`src/rtl/pll_reset_seq_if.sv`:
```
// Signal bundle between the PLL reset sequencer and its consumers.
// The slave modport is the sequencer's view; the master modport drives lock and observes resets.
interface pll_reset_seq_if;
    logic       locked_i;
    logic       rst_early_o;
    logic       rst_late_o;
    logic       ready_o;
    logic [7:0] loss_cnt_o;
    logic       pll_rst_o;

    modport slave (
        input  locked_i,
        output rst_early_o,
        output rst_late_o,
        output ready_o,
        output loss_cnt_o,
        output pll_rst_o
    );

    modport master (
        output locked_i,
        input  rst_early_o,
        input  rst_late_o,
        input  ready_o,
        input  loss_cnt_o,
        input  pll_rst_o
    );
endinterface

```
`src/rtl/pll_reset_seq.sv`:
```
// Sequences early then late system resets from a glitch-filtered PLL lock, on the reference clock.
// Define PLL_RESTART_EN to add lock-timeout PLL restart pulses on pll_rst_o.
module pll_reset_seq #(
    parameter int unsigned LOCK_CYCLES    = 1024,
    parameter int unsigned STAGE_CYCLES   = 256,
    parameter int unsigned DROP_CYCLES    = 4,
    parameter int unsigned TIMEOUT_CYCLES = 65536,
    parameter int unsigned RST_PULSE      = 16
) (
    input  logic           clk,
    input  logic           reset,
    pll_reset_seq_if.slave bus
);

    function automatic int unsigned max_u(input int unsigned a, input int unsigned b);
        return (a > b) ? a : b;
    endfunction

    localparam int unsigned MAX_BASE = max_u(max_u(LOCK_CYCLES, STAGE_CYCLES), DROP_CYCLES);
`ifdef PLL_RESTART_EN
    localparam int unsigned MAX_CNT  = max_u(MAX_BASE, max_u(TIMEOUT_CYCLES, RST_PULSE));
`else
    localparam int unsigned MAX_CNT  = MAX_BASE;
`endif
    localparam int unsigned CNT_W    = (MAX_CNT > 1) ? $clog2(MAX_CNT) : 1;

    localparam logic [CNT_W-1:0] LOCK_LAST  = CNT_W'(LOCK_CYCLES - 1);
    localparam logic [CNT_W-1:0] STAGE_LAST = CNT_W'(STAGE_CYCLES - 1);
    localparam logic [CNT_W-1:0] DROP_LAST  = CNT_W'(DROP_CYCLES - 1);
    localparam logic [CNT_W-1:0] CNT_ONE    = CNT_W'(1);

    typedef enum logic [1:0] {
        StWaitLock,
        StStable,
        StStage,
        StRun
    } state_e;

    state_e           r_state;
    logic             r_sync_meta;
    logic             r_locked_s;
    logic [CNT_W-1:0] r_cnt;
    logic [CNT_W-1:0] r_drop_cnt;
    logic             r_rst_early;
    logic             r_rst_late;
    logic             r_ready;
    logic [7:0]       r_loss_cnt;
    logic             w_loss;
    logic             w_hold;

    // Loss fires on the DROP_CYCLES-th consecutive unlocked cycle, not one cycle later.
    assign w_loss = !r_locked_s && (r_drop_cnt == DROP_LAST);

`ifdef PLL_RESTART_EN
    localparam logic [CNT_W-1:0] TMO_LAST   = CNT_W'(TIMEOUT_CYCLES - 1);
    localparam logic [CNT_W-1:0] PULSE_LAST = CNT_W'(RST_PULSE - 1);

    logic             r_pll_rst;
    logic [CNT_W-1:0] r_tmo;
    logic [CNT_W-1:0] r_pulse_cnt;
    logic             w_tmo_hit;
    logic             w_seeking;

    assign w_seeking = (r_state == StWaitLock) || (r_state == StStable);
    assign w_tmo_hit = !r_pll_rst && w_seeking && (r_tmo == TMO_LAST);
    assign w_hold    = r_pll_rst || w_tmo_hit;

    always_ff @(posedge clk or posedge reset) begin
        if (reset) begin
            r_pll_rst   <= 1'b0;
            r_tmo       <= '0;
            r_pulse_cnt <= '0;
        end else if (r_pll_rst) begin
            if (r_pulse_cnt == PULSE_LAST) begin
                r_pll_rst   <= 1'b0;
                r_pulse_cnt <= '0;
            end else begin
                r_pulse_cnt <= r_pulse_cnt + CNT_ONE;
            end
        end else if (w_tmo_hit) begin
            r_pll_rst <= 1'b1;
            r_tmo     <= '0;
        end else if (w_seeking) begin
            r_tmo <= r_tmo + CNT_ONE;
        end else begin
            r_tmo <= '0;
        end
    end

    assign bus.pll_rst_o = r_pll_rst;
`else
    assign w_hold        = 1'b0;
    assign bus.pll_rst_o = 1'b0;
`endif

    always_ff @(posedge clk or posedge reset) begin
        if (reset) begin
            r_sync_meta <= 1'b0;
            r_locked_s  <= 1'b0;
            r_state     <= StWaitLock;
            r_cnt       <= '0;
            r_drop_cnt  <= '0;
            r_rst_early <= 1'b1;
            r_rst_late  <= 1'b1;
            r_ready     <= 1'b0;
            r_loss_cnt  <= '0;
        end else begin
            r_sync_meta <= bus.locked_i;
            r_locked_s  <= r_sync_meta;
            if (w_hold) begin
                r_state <= StWaitLock;
                r_cnt   <= '0;
            end else begin
                unique case (r_state)
                    StWaitLock: begin
                        r_cnt <= '0;
                        if (r_locked_s) r_state <= StStable;
                    end
                    StStable: begin
                        if (!r_locked_s) begin
                            r_state <= StWaitLock;
                            r_cnt   <= '0;
                        end else if (r_cnt == LOCK_LAST) begin
                            r_state <= StStage;
                            r_cnt   <= '0;
                        end else begin
                            r_cnt <= r_cnt + CNT_ONE;
                        end
                    end
                    StStage, StRun: begin
                        if (w_loss) begin
                            r_state     <= StWaitLock;
                            r_cnt       <= '0;
                            r_drop_cnt  <= '0;
                            r_rst_early <= 1'b1;
                            r_rst_late  <= 1'b1;
                            r_ready     <= 1'b0;
                            if (r_loss_cnt != 8'hFF) r_loss_cnt <= r_loss_cnt + 8'd1;
                        end else begin
                            r_drop_cnt <= r_locked_s ? '0 : r_drop_cnt + CNT_ONE;
                            // Stage timing starts once the early reset has actually been released.
                            if (r_state == StStage) begin
                                if (r_rst_early) begin
                                    r_rst_early <= 1'b0;
                                end else if (r_cnt == STAGE_LAST) begin
                                    r_state    <= StRun;
                                    r_cnt      <= '0;
                                    r_rst_late <= 1'b0;
                                    r_ready    <= 1'b1;
                                end else begin
                                    r_cnt <= r_cnt + CNT_ONE;
                                end
                            end
                        end
                    end
                    default: r_state <= StWaitLock;
                endcase
            end
        end
    end

    assign bus.rst_early_o = r_rst_early;
    assign bus.rst_late_o  = r_rst_late;
    assign bus.ready_o     = r_ready;
    assign bus.loss_cnt_o  = r_loss_cnt;

endmodule

```
`src/flat_wrapper.sv`:
```
// flat-port wrapper written by rule: the top's interface ports become plain ports
module pll_reset_seq_flat 
#(
    parameter int unsigned LOCK_CYCLES    = 1024,
    parameter int unsigned STAGE_CYCLES   = 256,
    parameter int unsigned DROP_CYCLES    = 4,
    parameter int unsigned TIMEOUT_CYCLES = 65536,
    parameter int unsigned RST_PULSE      = 16
)
  (clk, reset, bus_locked_i, bus_rst_early_o, bus_rst_late_o, bus_ready_o, bus_loss_cnt_o, bus_pll_rst_o);
  pll_reset_seq_if bus_i ();
  input  logic clk;
  input  logic reset;
  input wire logic [$bits(bus_i.locked_i)-1:0] bus_locked_i;
  output wire logic [$bits(bus_i.rst_early_o)-1:0] bus_rst_early_o;
  output wire logic [$bits(bus_i.rst_late_o)-1:0] bus_rst_late_o;
  output wire logic [$bits(bus_i.ready_o)-1:0] bus_ready_o;
  output wire logic [$bits(bus_i.loss_cnt_o)-1:0] bus_loss_cnt_o;
  output wire logic [$bits(bus_i.pll_rst_o)-1:0] bus_pll_rst_o;
  assign bus_i.locked_i = bus_locked_i;
  assign bus_rst_early_o = bus_i.rst_early_o;
  assign bus_rst_late_o = bus_i.rst_late_o;
  assign bus_ready_o = bus_i.ready_o;
  assign bus_loss_cnt_o = bus_i.loss_cnt_o;
  assign bus_pll_rst_o = bus_i.pll_rst_o;
  pll_reset_seq #(.LOCK_CYCLES(LOCK_CYCLES), .STAGE_CYCLES(STAGE_CYCLES), .DROP_CYCLES(DROP_CYCLES), .TIMEOUT_CYCLES(TIMEOUT_CYCLES), .RST_PULSE(RST_PULSE)) u_core (.clk(clk), .reset(reset), .bus(bus_i));
endmodule
```
`config.mk`:
```
export PLATFORM = asap7
export DESIGN_NAME = pll_reset_seq_flat
export DESIGN_NICKNAME = d
export VERILOG_FILES = /design/src/rtl/pll_reset_seq_if.sv /design/src/rtl/pll_reset_seq.sv /design/src/flat_wrapper.sv
export SDC_FILE = /design/constraint.sdc
export NUM_CORES = 1
export LEC_CHECK = 0
export ABC_CLOCK_PERIOD_IN_PS = 470
export BUFFER_PORTS_ARGS = -buffer_cell BUFx2_ASAP7_75t_R
export CAP_MARGIN = 0
export CORE_ASPECT_RATIO = 1.4
export CORE_UTILIZATION = 54
export CORNER = WC
export CTS_CLUSTER_SIZE = 10
export DETAILED_ROUTE_END_ITERATION = 6
export PLACE_DENSITY = 0.87
export SETUP_SLACK_MARGIN = 30.0
export SLEW_MARGIN = 25
export SYNTH_ARGS = -nofsm -noshare
export SYNTH_HDL_FRONTEND = slang
export SYNTH_SLANG_ARGS = --single-unit
export TNS_END_PERCENT = 1
```
`constraint.sdc`:
```
# times in ps, capacitances in fF
create_clock -name clk -period 470 [get_ports clk]
set_clock_uncertainty 15 [all_clocks]
set_input_delay 23.5 -clock clk [delete_from_list [all_inputs] [get_ports clk]]
set_output_delay 23.5 -clock clk [all_outputs]
set_load 10 [all_outputs]
```
==> summary.md, run 1 <==
STA classifies the critical path endpoint as a flop. Of the available clock period, the critical path in the final layout requires 92.7%. The average size of a mapped cell was 0.149 um^2; the share of the synthesized area in the top cell type was 46.5%. The share of final-layout standard cells stronger than drive strength 1 works out to 37.2%.

Of all cell types, the one taking the most synthesized area is DFFASRHQNx1. The CTS sink count was 35; the H-tree depth reported by CTS was 2. The path class of the tightest hold or removal check is primary input to asynchronous set/reset pin.

For the worst vdd rail ir drop, the log shows 1530 uV. TritonCTS built the clock tree. Clock-pin slew was measured on the worst setup and hold paths at 50 ps.

The tools report the number of warnings printed during yosys synthesis as 1. The final setup TNS was 0 ps. In this run the clock root is driven by a BUFx2. For the setup violation total in the final timing report, the log shows 0.

The total wire length was 503 um; the clock latency of the later-clocked register in the worst-skew pair was 78 ps. The library cell contributing the largest single delay on the critical path is DFFASRHQNx1. The post-detailed-route count of antenna-violating nets is 0, and the number of buffers inserted during clock tree synthesis is 5.

The wire length of the first global-routing pass is 822 um, and the slew at the pin with the worst max-slew slack is 137 ps. Power spread over the standard cell area amounts to 6150 nW/um^2. From left edge to right edge, the die measures 8.15 um.

For this run, design rule violations remaining after detail routing come to 0. The number of hold-slack violations in the final timing report came out at 0. After detailed placement, the design holds a cell count of 316. The maximum clock frequency is 2.29 GHz, and the core outline area is 51.1 um^2. The analysis attributes to cell leakage a power of 388 nW. After detailed routing, the average wire length per cell comes to 1.48 um.

The tools report the startpoint class of the critical path as a flop. In the post-synthesis netlist, the biggest area contributors are DFFASRHQNx1, OR3x1, XNOR2x2. 0 antenna diodes ended up in the layout.

For the finished layout, the period the worst path requires is 436 ps. The tools report the iteration-0 DRC count of the detailed router as 31. Of all flip-flops after synthesis, the portion carrying an async set or reset was 100%. The peak fanout along the critical path was 12; the cell area after synthesis was 28.6 um^2.

In the post-route analysis, the smallest setup slack over all paths is 34.2 ps. The number of fillers in the final layout was 263; the number of pins exceeding their max-slew limit in the final report was 0. After synthesis the netlist holds a flip-flop and latch count of 35. The floorplan step set the die height to 10.6 um. The number of nets at the end of the flow is 280. Synthesis produced 192 cells. Setup repair after global routing could not meet its margin everywhere.

The cell row count is 31. The logs give 38 for the number of distinct library cells after synthesis and 7.42% for the total global routing track utilization. The signal on the critical path passes through BUFx3, AO21x1, OR2x4, OA211x2, OAI22x1. The via density per instance works out to 6.01.

Entering global routing, the biggest net connects 21 pins. Data arrives at the worst endpoint at 468 ps. The critical path is of the flop to flop type.

The count of buffers added on input and output ports is 13. The run gives 15 as the top-level I/O count. The run finished with clean final reports. Share of synthesized area occupied by flip-flops and latches: 46.5%. In the synthesized netlist the dominant register cell turns out to be DFFASRHQNx1. At the end of routability-driven placement, the weighted congestion stood at 0.532.

Across all layers, the routed design uses 2,037 vias. The longest clock path from root to sink contains 2 buffers. Once layout is complete, the cells apart from fillers number 339. The floorplan step defined a die boundary enclosing 86.4 um^2.

The number of max-capacitance violations reported is 0. The effective utilization at floorplan is 55.9%, and the normalized max-slew margin is 57.1%. The highest cell delay on the worst timing path was 117 ps; the worst endpoint required time was 502 ps. The run gives 1,928 as the number of global-route vias before repair. Detailed placement finished with a half-perimeter wire length of 375 um. Compared with the post-synthesis result, the final layout area differs by 25.3%. At the placement stage, the worst setup path has a slack of 22.4 ps.

For this run, the detailed router's first-pass iteration total came to 2. The global route total overflow came out at 0.
Yosys cell counts (2+ instances only):
cell and count:
OR3x1 14, BUFx6f 2, OR2x2 4, AO21x1 8
INVx1 25, AND3x1 8, XNOR2x2 7, DFFASRHQNx1 35
AND4x1 5, BUFx2 3, OA211x2 6, OR4x1 2
XOR2x2 2, NOR3x1 2, AND2x2 8, AO32x1 2
OAI21x1 6, OA22x2 2, OR5x1 3, OA21x2 4
OR4x2 4, NAND2x1 11, AOI21x1 3, OAI22x1 4
NOR2x1 8, BUFx3 2
through the flow:
step	hold slack, ps	util [%]	total power [mW]	cell area, um^2
floorplan	-10.4	-	0.156	30.0
global placement	15.3	65.9	0.171	33.6
detailed placement	15.6	65.9	0.173	33.6
CTS	2.50	68.5	0.216	35.0
global route	2.07	70.1	0.229	35.8
finish	6.67	70.1	0.220	35.8
worst max-delay path: cells and delay by family, from the launching register on:
kind | cells | cell delay [ps]
AOI/OAI and AO/OA | 3 | 145
buffers and inverters | 1 | 56
DFF | 1 | 117
and+or+nand+nor | 1 | 71
power breakdown:
group,switching [mW],total [mW],internal (mW)
clock network,0.0212,0.0422,0.0210
logic,0.0607,0.108,0.0465
registers,0.00956,0.0704,0.0608
final timing paths:
path / cells after the start / end / start / slack, ps
min in group clk: 5 / u_core.r_sync_meta$_DFF_PP0_ / bus_locked_i / 33
hold / removal: 4 / u_core.r_cnt[7]$_DFFE_PP0P_ / reset / 7
setup reg to reg: 5 / u_core.r_cnt[8]$_DFFE_PP0P_ / u_core.r_state[1]$_DFFE_PP0P_ / 34
max in group asynchronous: 5 / u_core.r_cnt[3]$_DFFE_PP0P_ / reset / 293
hold reg to reg: 1 / u_core.r_locked_s$_DFF_PP0_ / u_core.r_sync_meta$_DFF_PP0_ / 46
setup / recovery: 5 / u_core.r_cnt[8]$_DFFE_PP0P_ / u_core.r_state[1]$_DFFE_PP0P_ / 34
area by class of cell:
class	instances	area, um^2	area share (%)
clock buffers	7	0.744	2.08
inverters	26	1.17	3.26
repair buffers	52	3.97	11.1
flip-flops and latches	35	13.3	37.1
well taps	62	1.81	5.05
tie cells	36	1.57	4.40
multi-input cells	121	13.3	37.0
routing by layer:
| metal | global-route usage (%) | wire, um |
|---|---|---|
| M2 | 13.8 | 162 |
| M3 | 17.7 | 296 |
| M4 | 2.29 | 32 |
| M5 | 1.90 | 11 |
| M6 | 0 | 0 |
| M7 | 0 | 0 |
state kept, by name, summed over array words and instances (netlist names):
name / count
u_core.bus.ready_o: 1
u_core.r_cnt: 10
u_core.r_locked_s: 1
u_core.bus.rst_late_o: 1
u_core.r_state: 2
u_core.r_drop_cnt: 10
u_core.bus.loss_cnt_o: 8
u_core.bus.rst_early_o: 1
u_core.r_sync_meta: 1
kinds of logic after synthesis:
kind of cell | share of synthesized area [%]
compound gates | 15.1
xor+xnor | 5.05
buf+inv | 7.04
flops | 46.5
other cells | 0.306
simple gates | 26.0
layout by cell type, fill, tap and decap left out, types with 3 or more instances in the layout:
cell type    netlist  routed
XNOR2x2            7       7
OR2x2              4       4
OAI21x1            6       6
DFFASRHQNx1       35      35
AND3x1             8       8
AO21x1             8       8
AND4x1             5       5
OR5x1              3       3
OR4x2              4       4
BUFx2              3      53
TIEHIx1            1      35
INVx1             25      24
NOR2x1             8       7
NAND2x1           11      11
AOI21x1            3       3
OA21x2             4       4
AND2x2             8       8
OAI22x1            4       4
OA211x2            6       6
OR3x1             14      14
timing repair:
item                                    4_1_cts  5_1_grt
setup buffers                                 3        7
hold endpoints to repair                     20        1
endpoints found under the setup margin        6        9
resized for setup                             1        3
pin swaps                                     1        4
cloned                                        0        0
hold buffers                                  5        1
Power figures use the tool's default switching activity.
==> run 2, diff against run 1 <==
ABC_AREA = 1   (was not set)
CORE_UTILIZATION = 55   (was 54)
PLACE_DENSITY = 0.88   (was 0.87)
==> run 2 against run 1 <==
Against the previous run: via count grew 8.7%; combinational power grew 26%; fmax grew 0.59%; synthesized cell count grew 29%; count of clock-buffer cells in the layout is the same; worst hold slack lost 1.6 ps; largest cell class is now multi-input combinational cells; first-iteration DRC count shrank 6.5%; design area grew 13%; clock power grew 1%; power grew 13%.
==> summary.md, run 2 <==
The flow ran to the end, and the final reports show no timing, DRC or antenna violations. The effective utilization at floorplan was 57.1% (+1.2 points). For the CTS sink count, the log shows 35 (unchanged). The chip height is 11.2 um (+5.6%), and the clock latency of the later-clocked register in the worst-skew pair is 76 ps (-3 ps). The number of storage elements in the synthesis netlist came out at 35 (unchanged). TritonCTS built the clock tree.

The normalized max-slew margin came out at 69.7% (+13 points). The cell area after synthesis is 33.2 um^2 (+16%). Among all stages on the critical path, the largest delay is contributed by DFFASRHQNx1. Final instance count without filler cells: 391 (+15%). In this run the clock root is driven by a BUFx2. The half-perimeter wire length after detailed placement was 410 um (+9.4%); the final setup TNS was 0 ps (unchanged). For the count of unresolved DRC violations after routing, the log shows 0 (unchanged). For the H-tree depth reported by CTS, the log shows 2 (unchanged).

The cell area after layout was 40.4 um^2 (+13%); the final critical-path required period was 433 ps (-2.55 ps). The floorplan die width is 8.57 um (+5.2%). The peak fanout along the critical path was 7 (-5); the number of hold-slack violations in the final timing report was 0 (unchanged).

Cell area after placement: 38.0 um^2 (+13%). The cell count after synthesis came out at 248 (+29%). The worst hold path passes through 4 cells. The total wire length came out at 540 um (+7.4%). The switching share of power was 46.9% (+5.4 points); the data arrival time of the critical path was 466 ps (-2 ps). In the post-synthesis netlist, the biggest area contributors are DFFASRHQNx1, OAI21x1, NAND2x1. The share of final-layout standard cells stronger than drive strength 1 came out at 30.5% (-6.7 points). The number of nets at the end of the flow is 328 (+17%), and the detail-routed net length per standard cell is 1.38 um (-6.9%).

Setup repair after global routing could not meet its margin everywhere. The tools report the worst vdd rail ir drop as 2140 uV (+40%). Origin of the worst min-delay path: bus_locked_i. For the number of pins exceeding their max-slew limit in the final report, the log shows 0 (unchanged). Leading cell type in the layout, fill and taps excluded: BUFx2. The number of buffer cells added on primary ports is 13 (unchanged), and the final estimated routing congestion in global placement is 0.511 (-3.9%). In this run the top signal layer used is M5. The overall die area was 95.9 um^2 (+11%).

The number of cells traversed by the worst register-to-register path was 7 (+2). Wire length on M2: 181 um (+12%). The tightest min-delay check is of the primary input to flop type. The number of fillers in the final layout came out at 297 (+13%). The core outline area is 58.2 um^2 (+14%), and the post-layout utilization of the core is 69.4% (-0.68 points).

The number of buffers on the longest clock path came out at 2 (unchanged). The number of buffers inserted during clock tree synthesis is 5 (unchanged), and the iteration-0 DRC count of the detailed router is 29 (-6.5%). The share of async-settable or async-resettable flops after synthesis was 100% (unchanged); the detailed-route via count was 2,215 (+8.7%). The tools report the post-detailed-route count of antenna-violating nets as 0 (unchanged). The share of power burned in combinational logic came out at 54.5% (+5.7 points). The detailed-routing iteration count for the pre-antenna-repair pass is 2 (unchanged). Leaving out fill and tap cells, the most frequent cells in the layout are BUFx2, DFFASRHQNx1, TIEHIx1, OAI21x1, INVx1. The total length of routed M3 wires came out at 324 um (+9.5%). STA classifies the critical path endpoint as a flop. The total power per unit cell area was 6180 nW/um^2 (+0.52%).

The clock transition time at the flip-flop clock pins of the worst setup and hold paths is 46 ps (-4 ps), and the number of warnings printed during yosys synthesis is 1 (unchanged). The critical path class is flop to flop. The M4 wire length was 22 um (-31%).

The run gives 2,164 (+12%) as the number of global-route vias before repair. The run gives 0.132 mW (+3.0%) as the cell-internal power. The number of distinct library cells after synthesis was 29 (-24%). The commonest cells after synthesis are DFFASRHQNx1, INVx1, OAI21x1. The number of max-capacitance violations reported was 0 (unchanged); the placed cell count was 366 (+16%).

The share of synthesized area occupied by flip-flops and latches is 39.9% (-6.5 points), and the wire length of the first global-routing pass is 905 um (+10%). The via density per instance came out at 5.66 (-5.7%). The worst endpoint required time is 502 ps (about the same), and the leakage dissipation is 433 nW (+12%). The worst setup slack for register-to-register paths was 37 ps (+3 ps).

The run gives 36 (+71%) as the maximum number of pins on one net before global-route repair. For the total global routing track utilization, the log shows 7.18% (-0.23 points). Growth of design area from synthesis to finish: 21.5%. The maximum clock frequency is 2.31 GHz (+0.59%), and the switching power total is 0.117 mW (+28%). The tools report the worst hold endpoint as u_core.r_sync_meta$_DFF_PP0_. Library cell with the largest summed area after synthesis: DFFASRHQNx1. Startpoint class of the critical path: a flop. Top-level I/O count: 15 (unchanged). The average size of a mapped cell works out to 0.134 um^2 (-9.9%).

In the synthesized netlist the dominant register cell turns out to be DFFASRHQNx1. The startpoint of the lowest-slack register-to-register path was u_core.r_drop_cnt[0]$_DFFE_PP0P_. The tools report the count of inserted antenna diode cells as 0 (unchanged). For the total power, the log shows 0.250 mW (+13%).

The slew at the pin with the worst max-slew slack is 97.1 ps (-40.2 ps). Traced cell by cell, the critical path runs through NOR2x2, AND2x2, NAND2x1, OAI21x1, NOR2x2, BUFx2, OAI21x1. The part of the total power dissipated in the clock network is 17.1% (-2.1 points), and the sequential group share of total power is 28.5% (-3.5 points). The setup violation total in the final timing report is 0 (unchanged).

Ratio of final minimum period to clock period: 92.2% (-0.54 points). The cell row count came out at 33 (+6.5%). The share of the synthesized area in the top cell type is 39.9% (-6.5 points), and the highest cell delay on the worst timing path is 124 ps (+7 ps). The global route total overflow came out at 0 (unchanged). The reg-to-reg critical path endpoint was u_core.r_cnt[3]$_DFFE_PP0P_.
==> run 2: cell types whose count changed after synthesis, sizes merged, moves of 6 or more <==
cell,change
XNOR2,-7
AND3,+6
INV,+13
OR3,-7
OR4,-6
NAND2,+20
OAI21,+25
XOR2,+7
NOR2,+16
==> run 2: through the flow <==
| stage | worst slack [ps] | hold slack, ps |
|---|---|---|
| finish | 36.7 | 5.06 |
| floorplan | 35.5 | -10.4 |
| detailed placement | 20.6 | 15.4 |
| global route | 22.1 | 0.319 |
| CTS | 21.4 | 0.991 |
| global placement | 26.1 | 15.3 |
==> run 2: how the worst max path moves through the flow <==
stage                                    startpoint                              endpoint  slack (ps)  cells after the start
5_1_grt            u_core.r_drop_cnt[0]$_DFFE_PP0P_           u_core.r_cnt[3]$_DFFE_PP0P_          22                      8
6_report           u_core.r_drop_cnt[0]$_DFFE_PP0P_           u_core.r_cnt[3]$_DFFE_PP0P_          37                      7
4_1_cts            u_core.r_drop_cnt[0]$_DFFE_PP0P_           u_core.r_cnt[8]$_DFFE_PP0P_          21                      8
3_3_place_gp            u_core.r_cnt[0]$_DFFE_PP0P_           u_core.r_cnt[7]$_DFFE_PP0P_          26                      8
2_1_floorplan  u_core.bus.loss_cnt_o[6]$_DFFE_PP0P_  u_core.bus.loss_cnt_o[1]$_DFFE_PP0P_          35                      7
3_5_place_dp            u_core.r_cnt[0]$_DFFE_PP0P_           u_core.r_cnt[7]$_DFFE_PP0P_          21                      8
==> run 2: area by class of cell <==
class | instances | area [um^2] | share of cell area (%)
multi-input cells | 161 | 17.2 | 42.7
well taps | 66 | 1.92 | 4.77
repair buffers | 47 | 3.78 | 9.35
clock buffers | 7 | 0.744 | 1.84
flip-flops and latches | 35 | 13.3 | 32.9
inverters | 39 | 1.87 | 4.62
tie cells | 36 | 1.57 | 3.90
==> run 2: power groups by stage <==
stage / sequential [mW] / clock, mW / combinational (mW)
2_1_floorplan: 0.0726 / 0 / 0.105
3_3_place_gp: 0.0725 / 0 / 0.120
3_5_place_dp: 0.0728 / 0 / 0.122
4_1_cts: 0.0710 / 0.0434 / 0.129
5_1_grt: 0.0717 / 0.0449 / 0.142
6_report: 0.0711 / 0.0427 / 0.136
==> run 2: kinds of logic (layout without fill, tap and decap cells) <==
group	Yosys count	in the layout	synth area share [%]
compound gates	52	52	17.7
xor+xnor	9	9	4.34
buf+inv	50	93	8.12
flops	35	35	39.9
other cells	2	36	0.263
simple gates	100	100	29.6
==> run 2: worst max-delay path, delay by kind of cell, from the launching register on <==
kind / cells / cell delay, ps
compound gates: 2 / 77
buf+inv: 1 / 59
flops: 1 / 124
simple gates: 4 / 129
==> run 2: what timing repair did <==
item                       in CTS  in global routing
cloned                          0                  0
hold buffers                    4                  2
hold endpoints to repair       34                  7
pin swaps                       1                  2
setup buffers                   5                  5
setup endpoints to repair      10                 11
resized for setup               0                  1
==> run 2: per-layer routing <==
layer | track usage [%] | up-vias
M5 | 1.97 | 0
M6 | 0 | 0
M3 | 17.7 | 51
M2 | 13.1 | 1255
M4 | 1.59 | 12
M1 | - | 897
M7 | 0 | -
==> run 3, diff against run 2 <==
PLACE_DENSITY = not set   (was 0.88)
PLACE_DENSITY_LB_ADDON = 0.3   (was not set)
==> run 3 against run 2 <==
Against the previous run: sequential share of layout area increased by 0.46 points; sequential power decreased by 1%; fmax is 1.6% higher; count of clock-buffer cells in the layout is 1 higher; clock power fell by 5.9%; first-iteration DRC count fell by 41%; critical path depth is 1 higher; core utilization decreased by 0.95 points; global-route usage fell by 0.082 points; design area shrank 1.4%; combinational power down 4%; register-to-register slack better by 7 ps.
==> summary.md, run 3 (synthesis results as in run 2) <==
The number of fillers in the final layout was 307 (+3.4%); the peak fanout along the critical path was 6 (-1). CTS placed an instance of BUFx2 at the clock tree root. The logs give 57.1% (unchanged) for the effective utilization at floorplan and 0 (unchanged) for the number of max-capacitance violations reported.

The data arrival time of the critical path was 456 ps (-9 ps); the count of unresolved DRC violations after routing was 0 (unchanged). Signal routing reaches up to M5. The endpoint identified for the worst register-to-register timing path is u_core.r_cnt[2]$_DFFE_PP0P_. The final critical-path required period was 427 ps (-6.67 ps). For the post-detailed-route count of antenna-violating nets, the log shows 0 (unchanged). The number of cells traversed by the worst register-to-register path came out at 8 (+1).

The run gives 1720 uV (-20%) as the worst vdd rail ir drop. The tools report the overall die area as 95.9 um^2 (unchanged). The cell area after placement came out at 38.0 um^2 (unchanged). The share of final-layout standard cells stronger than drive strength 1 works out to 29.7% (-0.74 points). Via density per instance: 5.61 (-0.89%).

The cell row count was 33 (unchanged). Number of buffers on the longest clock path: 2 (unchanged). The run gives 2,109 (-2.5%) as the number of global-route vias before repair. The tools report the H-tree depth reported by CTS as 2 (unchanged). The area growth from synthesis to layout is 19.9%.

The flow ran to the end, and the final reports show no timing, DRC or antenna violations. Setup repair after global routing left no endpoint under its margin. The total global routing track utilization was 7.10% (-0.082 points). The worst setup path is captured at a flop. The number of buffers inserted during clock tree synthesis is 5 (unchanged), and the wire length of the first global-routing pass is 902 um (-0.33%). The switching power total was 0.116 mW (-0.58%); the CTS sink count was 35 (unchanged). The number of nets at the end of the flow is 325 (-0.91%).

Traced cell by cell, the critical path runs through NOR2x2, NAND2x1, NOR2x2, AND3x2, OAI21x1, BUFx6f, NAND2x1, OAI21x1. The worst setup path is launched from a flop. For the worst setup slack for register-to-register paths, the log shows 43 ps (+7 ps).

The tools report the total wire length as 523 um (-3.1%). The number of pins exceeding their max-slew limit in the final report was 0 (unchanged); the chip height was 11.2 um (unchanged). The clock transition time at the flip-flop clock pins of the worst setup and hold paths was 51 ps (+5 ps). The count of buffer and inverter cells on the critical path was 1 (unchanged). The tools report the leakage dissipation as 422 nW (-2.5%).

The normalized max-slew margin was 49.2% (-20 points). The iteration-0 DRC count of the detailed router came out at 17 (-41%). Switching share of power: 48.1% (+1.2 points). Leaving out fill and tap cells, the most frequent cell in the layout is BUFx2.

The floorplan die width works out to 8.57 um (unchanged). The logs give 188 um (+3.9%) for the wire length on M2 and 29.1% (+0.6 points) for the sequential group share of total power. The gate family responsible for the most delay along the worst path is simple AND/OR/NAND/NOR gates.

The run gives 58.2 um^2 (unchanged) as the core outline area. The detailed-routing iteration count for the pre-antenna-repair pass came out at 2 (unchanged). The setup path with the least slack is of type flop to flop. The top-level I/O count came out at 15 (unchanged).

The logs give 39.8 um^2 (-1.4%) for the cell area after layout and 36 (unchanged) for the maximum number of pins on one net before global-route repair. The total power per unit cell area works out to 6070 nW/um^2 (-1.8%). The run gives 295 um (-9.0%) as the total length of routed M3 wires. The cell-internal power was 0.125 mW (-5.4%).

In the layout the commonest cells are BUFx2, DFFASRHQNx1, TIEHIx1, OAI21x1, INVx1. The slowest stage of the critical path is the DFFASRHQNx1 cell. The final setup TNS is 0 ps (unchanged).

The global route total overflow is 0 (unchanged), and the half-perimeter wire length after detailed placement is 395 um (-3.7%). The part of the total power dissipated in the clock network is 16.6% (-0.5 points), and the clock latency of the later-clocked register in the worst-skew pair is 77 ps (about the same). TritonCTS built the clock tree. The run gives 500 ps (-3 ps) as the worst endpoint required time.

The tools report the detailed-route via count as 2,184 (-1.4%). Detail-routed net length per standard cell: 1.34 um (-2.7%). The tools report the startpoint of the lowest-slack register-to-register path as u_core.r_cnt[5]$_DFFE_PP0P_. The final worst hold slack came out at 14.0 ps (+8.92 ps).

The setup violation total in the final timing report is 0 (unchanged), and the slew at the pin with the worst max-slew slack is 162 ps (+65.4 ps). The number of hold-slack violations in the final timing report is 0 (unchanged). The ratio of final minimum period to clock period was 90.8% (-1.4 points); the maximum clock frequency was 2.34 GHz (+1.6%). The logs give 54.3% (-0.2 points) for the share of power burned in combinational logic and 0 (unchanged) for the count of inserted antenna diode cells. The tools report the post-layout utilization of the core as 68.4% (-0.95 points). The number of buffer cells added on primary ports was 13 (unchanged). The min-delay analysis places its worst path in the category primary input to asynchronous set/reset pin. The highest cell delay on the worst timing path came out at 115 ps (-10 ps). The tools report the M4 wire length as 25 um (+14%). The final estimated routing congestion in global placement came out at 0.493 (-3.5%).
==> run 3: cell types whose count changed in the layout (fill, tap and decap cells not counted), sizes merged <==
cell / delta
BUF: -2
==> run 3: power by group through the flow <==
stage | Sequential [mW] | Clock, mW | Combinational (mW)
after detailed placement | 0.0728 | 0 | 0.123
after global routing | 0.0709 | 0.0429 | 0.137
after CTS | 0.0703 | 0.0411 | 0.127
final | 0.0703 | 0.0402 | 0.131
after floorplan | 0.0726 | 0 | 0.105
after global placement | 0.0725 | 0 | 0.122
==> run 3: cell type report <==
class / instances / area [um^2] / area share [%]
clock buffers: 8 / 0.714 / 1.79
inverters: 39 / 1.88 / 4.72
multi-input cells: 161 / 17.2 / 43.1
flip-flops and latches: 35 / 13.3 / 33.3
well taps: 66 / 1.92 / 4.83
tie cells: 36 / 1.57 / 3.95
repair buffers: 44 / 3.30 / 8.27
==> run 3: per-layer routing <==
metal | track usage (%) | up-vias
M1 | - | 892
M2 | 14.5 | 1206
M3 | 16.1 | 72
M4 | 1.47 | 14
M5 | 2.15 | 0
M6 | 0 | 0
M7 | 0 | -
==> run 3: what timing repair did <==
| item | in CTS | in global routing |
|---|---|---|
| setup endpoints to repair | 6 | 6 |
| resized for setup | 0 | 1 |
| pin swaps | 0 | 2 |
| hold buffers | 4 | 2 |
| hold endpoints to repair | 34 | 34 |
| setup buffers | 4 | 5 |
==> run 3: per-stage QoR <==
step	total power, mW	instances	setup slack [ps]
global route	0.251	389	30.0
finish	0.242	389	43.4
CTS	0.239	382	30.5
global placement	0.195	366	29.3
floorplan	0.178	282	35.5
detailed placement	0.196	366	27.2
==> run 3: how the worst max path moves through the flow <==
stage	endpoint	slack, ps	cells past startpoint	startpoint
floorplan	u_core.bus.loss_cnt_o[1]$_DFFE_PP0P_	35	7	u_core.bus.loss_cnt_o[6]$_DFFE_PP0P_
global placement	u_core.r_state[0]$_DFFE_PP0P_	29	9	u_core.r_drop_cnt[0]$_DFFE_PP0P_
detailed placement	u_core.r_state[1]$_DFFE_PP0P_	27	9	u_core.r_drop_cnt[0]$_DFFE_PP0P_
CTS	u_core.r_state[1]$_DFFE_PP0P_	30	9	u_core.r_drop_cnt[0]$_DFFE_PP0P_
global route	u_core.r_state[1]$_DFFE_PP0P_	30	9	u_core.r_drop_cnt[0]$_DFFE_PP0P_
finish	u_core.r_cnt[2]$_DFFE_PP0P_	43	8	u_core.r_cnt[5]$_DFFE_PP0P_
==> run 3: worst reg2reg max path: stages, from the launching register on <==
cell         delay [ps]
DFFASRHQNx1         115
NOR2x2               36
NAND2x1              33
NOR2x2               32
AND3x2               39
OAI21x1              45
BUFx6f               47
NAND2x1              17
OAI21x1              18
